$ cat src/rtl/sa_tile_ctrl.sv
// Tile sequencer for a weight-stationary NxN systolic array: loads each K-tile's weights,
// streams skewed activation vectors, strobes column outputs, drains, and pulses done.
module sa_tile_ctrl #(
  parameter int N        = 16,
  parameter int CNT_W    = 16,
  parameter int WBUF_LAT = 1,
  parameter int OUT_LAT  = 16
) (
  input  logic             clk,
  input  logic             rst_n,
  input  logic             start,
  input  logic [CNT_W-1:0] cfg_m,
  input  logic [CNT_W-1:0] cfg_tiles,
  input  logic             act_avail,
  output logic             busy,
  output logic             done,
  output logic             w_rd_en,
  output logic [CNT_W-1:0] w_rd_addr,
  output logic             sa_load_w,
  output logic             act_rd_en,
  output logic [CNT_W-1:0] act_rd_addr,
  output logic [N-1:0]     row_valid,
  output logic             sa_valid_in,
  output logic [N-1:0]     out_col_en,
  output logic             out_accum
);
  localparam int DL = OUT_LAT + N;
  localparam logic [7:0] WLAST = 8'(WBUF_LAT - 1);
  localparam logic [CNT_W:0] ONE_W = (CNT_W+1)'(1);

  typedef enum logic [2:0] {S_IDLE, S_WLOAD, S_WWAIT, S_STREAM, S_DRAIN, S_FIN} state_t;

  state_t           state_q, state_d;
  logic [CNT_W-1:0] m_q, m_d, tiles_q, tiles_d, tile_q, tile_d, vec_q, vec_d;
  logic [7:0]       wcnt_q, wcnt_d;
  logic [DL-1:0]    dl_q, dl_d;
  logic             issue, wlast, last_vec, last_tile;

  assign issue     = (state_q == S_STREAM) && act_avail && (vec_q < m_q);
  assign wlast     = (wcnt_q == WLAST);
  assign last_vec  = (({1'b0, vec_q} + ONE_W) == {1'b0, m_q});
  assign last_tile = (({1'b0, tile_q} + ONE_W) >= {1'b0, tiles_q});
  // One shift line carries the issue bit: low taps skew the rows, high taps strobe the columns.
  assign dl_d      = {dl_q[DL-2:0], issue};

  always_ff @(posedge clk or negedge rst_n) begin
    if (!rst_n) begin
      state_q <= S_IDLE;
      m_q     <= '0;
      tiles_q <= '0;
      tile_q  <= '0;
      vec_q   <= '0;
      wcnt_q  <= '0;
      dl_q    <= '0;
    end else begin
      state_q <= state_d;
      m_q     <= m_d;
      tiles_q <= tiles_d;
      tile_q  <= tile_d;
      vec_q   <= vec_d;
      wcnt_q  <= wcnt_d;
      dl_q    <= dl_d;
    end
  end

  always_comb begin
    state_d = state_q;
    m_d     = m_q;
    tiles_d = tiles_q;
    tile_d  = tile_q;
    vec_d   = vec_q;
    wcnt_d  = wcnt_q;
    case (state_q)
      S_IDLE: begin
        if (start) begin
          m_d     = cfg_m;
          tiles_d = cfg_tiles;
          tile_d  = '0;
          vec_d   = '0;
          state_d = (cfg_m == '0 || cfg_tiles == '0) ? S_FIN : S_WLOAD;
        end
      end
      S_WLOAD: begin
        wcnt_d  = '0;
        state_d = S_WWAIT;
      end
      S_WWAIT: begin
        wcnt_d = wcnt_q + 8'd1;
        if (wlast) begin
          vec_d   = '0;
          state_d = S_STREAM;
        end
      end
      S_STREAM: begin
        if (issue) begin
          vec_d = vec_q + CNT_W'(1);
          if (last_vec) state_d = S_DRAIN;
        end
      end
      S_DRAIN: begin
        // Leave only once the line will be empty, so the next weight load never meets live psums.
        if (dl_d == '0) begin
          if (last_tile) begin
            state_d = S_FIN;
          end else begin
            tile_d  = tile_q + CNT_W'(1);
            state_d = S_WLOAD;
          end
        end
      end
      S_FIN:   state_d = S_IDLE;
      default: state_d = S_IDLE;
    endcase
  end

  always_comb begin
    busy        = (state_q != S_IDLE);
    done        = (state_q == S_FIN);
    w_rd_en     = (state_q == S_WLOAD);
    w_rd_addr   = (state_q == S_WLOAD) ? tile_q : '0;
    sa_load_w   = (state_q == S_WWAIT) && wlast;
    act_rd_en   = issue;
    act_rd_addr = issue ? vec_q : '0;
    out_accum   = (state_q != S_IDLE) && (tile_q != '0);
  end

  assign row_valid   = dl_q[N-1:0];
  assign sa_valid_in = dl_q[0];
  assign out_col_en  = dl_q[DL-1:OUT_LAT];

endmodule

$ cat config.mk
export PLATFORM = asap7
export DESIGN_NAME = sa_tile_ctrl
export DESIGN_NICKNAME = d
export VERILOG_FILES = /design/src/rtl/sa_tile_ctrl.sv
export SDC_FILE = /design/constraint.sdc
export NUM_CORES = 1
export LEC_CHECK = 0
export BUFFER_PORTS_ARGS = -buffer_cell BUFx3_ASAP7_75t_R
export CORE_MARGIN = 1
export CORE_UTILIZATION = 31
export CORNER = BC
export DETAILED_ROUTE_END_ITERATION = 8
export GPL_ROUTABILITY_DRIVEN = 0
export PLACE_DENSITY = 0.59
export SYNTH_ARGS = -nofsm -noshare
export SYNTH_HDL_FRONTEND = slang
export SYNTH_SLANG_ARGS = --single-unit
$ cat constraint.sdc
# times in ps, capacitances in fF
create_clock -name clk -period 390 [get_ports clk]
set_input_delay 58.5 -clock clk [delete_from_list [all_inputs] [get_ports clk]]
set_output_delay 58.5 -clock clk [all_outputs]
set_load 3 [all_outputs]
==> results.md, run 1 <==
* Outcome: complete, no violations
* Worst path top cell family by delay: simple AND/OR/NAND/NOR gates
* Startpoint Class: flop
* Post-synth ARST share at 100%
* Fin. Hold Viols at 0
* Yosys top cell by area: DFFASRHQNx1
* Pin count of the biggest net entering global routing at 79
* Max-cap violation count at 0
* Die footprint at 407 µm²
* IO buf count at 106
* Syn Area/Cell at 0.136 µm²
* Core area at 322 µm²
* Synth warn at 1
* Slowest stage delay, CP at 56 ps
* Logic pwr share at 55.1%
* Vias in the first global route at 6861
* Via count at 7693
* H-Tree Depth at 3
* CTS tree: built
* Cell Chain, Critical Path: XOR2x2 > NOR2x1 > AND4x1 > NAND2x1 > AND5x1 > OAI21x1 > INVx3 > AND2x2 > BUFx3
* Switching pwr at 0.820 mW
* Share of cells above drive strength 1 at 32.9%
* Power share of the clock group at 12.3%
* Maximum vdd ir drop at 3.17 mV
* DR DRC count at 0
* Synth top cells by count: DFFASRHQNx1, INVx1, AO21x1, NOR2x1
* Pwr dens at 15500 nW/µm²
* Seq cells post-synth at 107
* Clock Skew at 4.83 ps
* Area contributors post-synth: DFFASRHQNx1, AO21x1, NOR2x1, AND2x2, OR3x1
* Clock Tree Buf Depth at 2
* Die width at 20.2 µm
* Worst-margin pin slew at 223 ps
* Hold Path Class: in2reg
* Tot GR Track Use at 6.87%
* Area grow syn2layout at 18.7%
* WP data required at 332 ps
* Clk pin slew, worst setup/hold paths at 25 ps
* Placed Area at 118 µm²
* Design area at 121 µm²
* Internal power at 1.06 mW
* Synth top area share at 39.7%
* Setup TNS at 0 ps
* HPWL after DPL at 1730 µm
* TritonRoute pass-1 iters at 3
* Worst setup EP type: primary output
* Peak Freq at 2670 MHz
* Setup CP Type: reg2out
* Total power at 1.88 mW
* Grt ovf at 0
* Worst skew pair latency at 53 ps
* Top FF cell, synth: DFFASRHQNx1
* Seq/Total Area, Yosys at 39.7%
* Initial drt markers at 236
* Post-route ant nets at 0
* Min cycle time layout at 375 ps
* CP Buf/Inv Count at 2
* Unrepaired setup endpoints after global routing: true
* Static Leak at 64.0 nW
* Yosys cell types at 45
* Ant diodes at 0
* Most frequent cell after synthesis: DFFASRHQNx1
* Fin util at 37.7%
* Row count at 66
* Final Net Count at 993
* Final slew viol count at 0
* Sw Ratio at 43.6%
* Num CTS Buffers at 9
* WL/cell at 2.09 µm
* Worst Path Arrival at 316 ps
* Post-Syn Instances at 751
* I/O Pins at 107
* Sink Count at 107
* Slowest cell on crit path: DFFASRHQNx1
* Die Y at 20.2 µm
* Relative slew slack at 30.4%
* Fillcell total at 1602
* Period utilization at 96.1%
* Seq pwr share at 32.6%
* Via-per-instance ratio at 7.04
* Minimum hold slack at 15.4 ps
* Seq. cell area at 40.6 µm²
* Initial Util at 31.7%
* Area of the multi-input gates at 53.9 µm²
* First-pass GRT wire length at 3590 µm
* Setup violations, final at 0
* Worst-path fanout max at 20
* Root Buffer: BUFx4
* Post-Syn Area at 102 µm²
* WL final at 2290 µm
-- sequential cells by signal, indices dropped and copies added, names as in the netlist --
register and flops:
wcnt_q 8, tile_q 16, vec_q 16, state_q 3, tiles_q 16, m_q 16, dl_q 32
-- power groups by stage --
stage	Clock (mW)	Combinational (mW)	Sequential, mW
after floorplan	0	0.882	0.598
after global placement	0	1.01	0.627
after detailed placement	0	1.02	0.628
after CTS	0.236	1.02	0.618
after global routing	0.247	1.08	0.624
final	0.231	1.03	0.613
-- through the flow --
step,instances,setup WS (ps)
2_1_floorplan,857,64.7
3_3_place_gp,1071,33.9
3_5_place_dp,1071,30.8
4_1_cts,1087,6.47
5_1_grt,1093,-1.07
6_report,1093,15.2
-- cell type report --
cell class                 instances  area share, %
clock buffer                       9          0.757
timing repair buffer             135           9.78
clock inverter                     6           1.25
tie                              107           3.86
inverter                          92           3.34
multi-input combinational        505           44.4
tap                              132           3.17
sequential                       107           33.4
-- cells by family after synthesis --
| kind of cell | after synthesis | share of synthesized area (%) |
|---|---|---|
| fa+ha+maj | 4 | 0.513 |
| compound gates | 187 | 20.8 |
| simple gates | 285 | 26.8 |
| buf+inv | 138 | 7.60 |
| xor+xnor | 29 | 4.56 |
| other cells | 1 | 0.0428 |
| flops | 107 | 39.7 |
-- cells in the final DEF, fill, tap and decap left out, types with 13 or more instances in the layout --
| master | netlist | final |
|---|---|---|
| AND3x1 | 23 | 22 |
| OA21x2 | 35 | 35 |
| BUFx3 | 4 | 134 |
| AND4x1 | 14 | 14 |
| TIEHIx1 | 1 | 107 |
| OA211x2 | 17 | 17 |
| XNOR2x2 | 19 | 19 |
| OAI21x1 | 22 | 22 |
| NOR2x1 | 61 | 61 |
| AO21x1 | 61 | 61 |
| NAND2x1 | 26 | 26 |
| INVx1 | 92 | 91 |
| OR4x1 | 23 | 23 |
| AND2x2 | 48 | 48 |
| OR3x1 | 48 | 48 |
| AO32x1 | 13 | 13 |
| DFFASRHQNx1 | 107 | 107 |
-- final timing paths --
path / from / end / slack [ps] / cells past startpoint
hold / removal: cfg_tiles[2] / tiles_q[2] / 15 / 2
setup / recovery: vec_q[15] / act_rd_addr[0] / 15 / 9
max in group asynchronous: rst_n / dl_q[30] / 265 / 2
hold reg to reg: dl_q[5] / dl_q[6] / 36 / 1
min in group asynchronous: rst_n / m_q[8] / 29 / 1
setup reg to reg: tile_q[0] / tile_q[6] / 35 / 9
-- repair_timing --
action                                  CTS  global route
hold buffers                              0             0
setup buffers                             1             6
resized for setup                         2             0
pin swaps                                 0             1
endpoints found under the setup margin   17            16
-- routing by layer --
metal  vias up  wire [µm]  global-route usage [%]
M2        4323        974                    17.0
M5           0         80                    2.40
M1        2916          -                       -
M6           0          0                       0
M4          81        158                    1.60
M3         373       1080                    12.8
M7           -          0                       0
Power figures use the tool's default switching activity.
==> inputs of run 2 (changes only) <==
==> constraint.sdc (replaced) <==
# times in ps, capacitances in fF
create_clock -name clk -period 420 [get_ports clk]
set_input_delay 63 -clock clk [delete_from_list [all_inputs] [get_ports clk]]
set_output_delay 63 -clock clk [all_outputs]
set_load 3 [all_outputs]
==> run 2 against run 1 <==
  * Die area unchanged
  * Final area down 0.72%
  * Register-to-register slack better by 8 ps
  * Clock power up 6%
  * Cell count down 1.1%
  * Via count down 1.9%
  * Worst hold slack worse by 2.0 ps
  * Sequential share of layout area up 0.24 points
==> results.md, run 2 (same netlist as run 1, synthesis figures left out) <==
* Final Net Count at 980
* Initial Util at 31.7%
* Post-CTS setup buffer count at 0
* Share of cells above drive strength 1 at 31.9%
* CTS Hold Buffers Added at 0
* Setup CP Type: reg2out
* Via count at 7543
* Clk pin slew, worst setup/hold paths at 30 ps
* Die footprint at 407 µm²
* M3 usage at 12.7%
* Unrepaired setup endpoints after global routing: false
* Post-CTS Resized at 0
* Worst setup EP type: primary output
* Worst Path Arrival at 342 ps
* CTS tree: built
* Worst-margin pin slew at 246 ps
* Commonest non-fill, non-tap cell in the layout: BUFx3
* Setup TNS at 0 ps
* Min cycle time layout at 405 ps
* Top reg by flops: dl_q
* Grt ovf at 0
* Row count at 66
* Ant diodes at 0
* M4 usage at 1.51%
* Relative slew slack at 23.2%
* GR peak layer: M2
* DP Cell Count at 1065
* Global-route track usage on M2 at 16.4%
* Clock Skew at 6.19 ps
* Worst skew pair latency at 55 ps
* Post-route insts no fill at 1081
* WL/cell at 2.10 µm
* Most frequent cells in the layout: BUFx3, DFFASRHQNx1, TIEHIx1, INVx1
* First-pass GRT wire length at 3540 µm
* I/O Pins at 107
* Setup violations, final at 0
* Period utilization at 96.4%
* Fin. Hold Viols at 0
* Max FFs per register at 32
* Static Leak at 62.7 nW
* WP data required at 357 ps
* Initial drt markers at 227
* Pwr dens at 14500 nW/µm²
* Worst-path fanout max at 11
* Post-route ant nets at 0
* Sink Count at 107
* Final slew viol count at 0
* Hold Path Class: in2async
* Maximum vdd ir drop at 3.60 mV
* DR DRC count at 0
* TritonRoute pass-1 iters at 4
* Peak Freq at 2470 MHz
* Startpoint Class: flop
* Core area at 322 µm²
* Clock Tree Buf Depth at 2
* H-Tree Depth at 3
* HPWL after DPL at 1710 µm
* Root Buffer: BUFx4
* Area grow syn2layout at 17.8%
* Die Y at 20.2 µm
* Num CTS Buffers at 9
* Max-cap violation count at 0
* Tot GR Track Use at 6.68%
* Pin count of the biggest net entering global routing at 72
* IO buf count at 106
* Vias in the first global route at 6881
* WL final at 2270 µm
* Die width at 20.2 µm
* Outcome: complete, no violations
* Via-per-instance ratio at 6.98
-- run 2: cell count changes in the layout (fill, tap and decap cells not counted) --
| cell | previous run | this run |
|---|---|---|
| INVx1 | 91 | 92 |
| CKINVDCx5p33 | 2 | 0 |
| BUFx12 | 0 | 1 |
| BUFx3 | 134 | 121 |
| INVx3 | 2 | 0 |
| CKINVDCx10 | 0 | 1 |
| CKINVDCx8 | 0 | 1 |
| INVx5 | 1 | 2 |
-- run 2: critical path, cell delays in order, from the launching register on --
cell and delay, ps:
DFFASRHQNx1 71, INVx1 22, OA211x2 33, AO21x1 17
OAI21x1 9, AND5x1 33, OAI21x1 26, INVx1 16
BUFx3 21, AND2x2 19, BUFx3 14
-- run 2: metrics by stage --
step	total power, mW	setup WS (ps)	area (µm²)	utilization (%)	hold WS, ps
after floorplan	1.37	90.2	107	-	41.5
after global placement	1.52	57.0	118	36.5	36.1
after detailed placement	1.52	52.6	118	36.5	37.1
after CTS	1.76	14.3	121	37.4	16.2
after global routing	1.82	1.19	121	37.4	14.7
final	1.75	15.2	121	37.4	13.5
-- run 2: layout make-up --
cell class                      count  area [µm²]
Inverter                           92        4.02
Clock buffer                       10        1.15
Multi-Input combinational cell    505        53.9
Sequential cell                   107        40.6
Fill cell                        1614         202
Timing Repair Buffer              122        10.7
Tap cell                          132        3.85
Clock inverter                      6        1.57
Tie cell                          107        4.68
-- run 2: layer usage --
layer | vias up | wire length, µm
M7 | - | 0
M6 | 0 | 0
M5 | 0 | 81
M4 | 89 | 167
M3 | 379 | 1070
M2 | 4184 | 948
M1 | 2891 | -
-- run 2: report_power, final --
part / switching [mW] / internal (mW) / total [mW] / leakage, nW
clock: 0.158 / 0.0859 / 0.244 / 1.62
sequential: 0.148 / 0.435 / 0.584 / 11.3
combinational: 0.458 / 0.466 / 0.924 / 49.8
-- run 2: final timing paths --
kind	startpoint	slack [ps]	depth (start not counted)	endpoint
worst max-delay path	vec_q[12]	15	10	act_rd_addr[14]
worst min-delay path	rst_n	13	1	m_q[8]
worst max register to register	tile_q[3]	43	9	tile_q[9]
worst min register to register	dl_q[29]	33	1	dl_q[30]
max in group asynchronous	rst_n	331	2	tiles_q[5]
min in group clk	cfg_m[11]	17	2	m_q[11]
==> inputs of run 3 (changes only) <==
--- a/config.mk
+++ b/config.mk
@@ -12,6 +12,7 @@
 export DETAILED_ROUTE_END_ITERATION = 8
 export GPL_ROUTABILITY_DRIVEN = 0
 export PLACE_DENSITY = 0.59
+export RECOVER_POWER = 25
 export SYNTH_ARGS = -nofsm -noshare
 export SYNTH_HDL_FRONTEND = slang
 export SYNTH_SLANG_ARGS = --single-unit
==> run 3 against run 2 <==
  * Wire length unchanged
  * Non-clock buffer count unchanged
  * Critical path depth unchanged
  * Fmax unchanged
  * Die area unchanged
  * Sequential power about the same
  * Sequential share of layout area about the same
  * Worst setup slack unchanged
  * Cell count unchanged
  * Largest cell class unchanged
  * Largest power group unchanged
  * Highest routed layer unchanged
==> results.md, run 3 (same netlist as run 1, synthesis figures left out) <==
* Pin count of the biggest net entering global routing at 72
* M3 usage at 12.7%
* Clock Tree Buf Depth at 2
* Final Net Count at 980
* Worst skew pair latency at 55 ps
* Clk pin slew, worst setup/hold paths at 30 ps
* Fin. Hold Viols at 0
* Maximum vdd ir drop at 3.60 mV
* Hold Path Class: in2reg
* Post-CTS Resized at 0
* Num CTS Buffers at 9
* CTS tree: built
* Fillcell total at 1615
* First-pass GRT wire length at 3540 µm
* Pwr dens at 14500 nW/µm²
* Via-per-instance ratio at 6.98
* CTS Hold Buffers Added at 0
* DR DRC count at 0
* Ant diodes at 0
* Most frequent cells in the layout: BUFx3, DFFASRHQNx1, TIEHIx1, INVx1
* WL final at 2270 µm
* Startpoint Class: flop
* Relative slew slack at 5.42%
* Unrepaired setup endpoints after global routing: false
* I/O Pins at 107
* Area grow syn2layout at 17.8%
* Vias in the first global route at 6881
* Outcome: complete, no violations
* Worst setup EP type: primary output
* Global-route track usage on M2 at 16.4%
* Grt ovf at 0
* Peak Freq at 2470 MHz
* Final slew viol count at 0
* Post-route insts no fill at 1081
* Row count at 66
* Post-CTS setup buffer count at 0
* HPWL after DPL at 1710 µm
* Area of the multi-input gates at 53.9 µm²
* Max FFs per register at 32
* Initial drt markers at 227
* H-Tree Depth at 3
* Period utilization at 96.4%
* Die Y at 20.2 µm
* Min cycle time layout at 405 ps
* Top reg by flops: dl_q
* Via count at 7543
* Worst-margin pin slew at 303 ps
* WP data required at 357 ps
* TritonRoute pass-1 iters at 4
* Die footprint at 407 µm²
* Root Buffer: BUFx4
* M4 usage at 1.51%
* Setup violations, final at 0
* Sink Count at 107
* Core area at 322 µm²
* Tot GR Track Use at 6.68%
* Max-cap violation count at 0
* GR peak layer: M2
* Worst-path fanout max at 11
* Worst Path Arrival at 342 ps
* Setup CP Type: reg2out
* Share of cells above drive strength 1 at 31.9%
* Static Leak at 62.7 nW
* Commonest non-fill, non-tap cell in the layout: BUFx3
* Seq. cell area at 40.6 µm²
* WL/cell at 2.10 µm
* Setup TNS at 0 ps
* Clock Skew at 6.19 ps
* IO buf count at 106
* DP Cell Count at 1065
* Initial Util at 31.7%
* Die width at 20.2 µm
* Post-route ant nets at 0
[run 3: cell count changes in the layout (fill, tap and decap cells not counted)]
cell	delta
BUFx3	-1
BUFx2	+1
[run 3: stage by stage]
| stage | util, % | cell area [µm²] | hold slack (ps) | power, mW | setup slack [ps] |
|---|---|---|---|---|---|
| final | 37.4 | 120 | 17.0 | 1.75 | 15.2 |
| after global routing | 37.4 | 120 | 14.7 | 1.82 | 1.19 |
| after CTS | 37.4 | 121 | 16.2 | 1.76 | 14.3 |
| after detailed placement | 36.5 | 118 | 37.1 | 1.52 | 52.6 |
| after global placement | 36.5 | 118 | 36.1 | 1.52 | 57.0 |
| after floorplan | - | 107 | 41.5 | 1.37 | 90.2 |
[run 3: final timing paths]
path / from / end / slack (ps) / depth (start not counted)
setup / recovery: vec_q[12] / act_rd_addr[14] / 15 / 10
hold / removal: cfg_m[11] / m_q[11] / 17 / 2
setup reg to reg: tile_q[3] / tile_q[9] / 43 / 9
hold reg to reg: dl_q[29] / dl_q[30] / 33 / 1
max in group asynchronous: rst_n / tiles_q[5] / 298 / 2
min in group asynchronous: rst_n / m_q[8] / 33 / 1
[run 3: layer usage]
layer,vias up,wire [µm]
M6,0,0
M7,-,0
M3,379,1070
M1,2891,-
M2,4184,948
M4,89,167
M5,0,81
[run 3: critical path, cell delays in order (launching register included)]
cell and delay [ps]:
DFFASRHQNx1 71, INVx1 22, OA211x2 33, AO21x1 17, OAI21x1 9, AND5x1 33, OAI21x1 26, INVx1 16
BUFx3 21, AND2x2 19, BUFx3 14
[run 3: final cells by class]
cell class                 instances  share of cell area, %
clock buffer                      10                  0.956
clock inverter                     6                   1.31
inverter                          92                   3.34
multi-input combinational        505                   44.8
sequential                       107                   33.7
tap                              132                   3.19
tie                              107                   3.88
timing repair buffer             122                   8.89
[run 3: report_power, final]
group	switching, mW	internal, mW	total [mW]
Sequential	0.148	0.435	0.584
Combinational	0.458	0.466	0.924
Clock	0.158	0.0859	0.244
Total	0.764	0.988	1.75
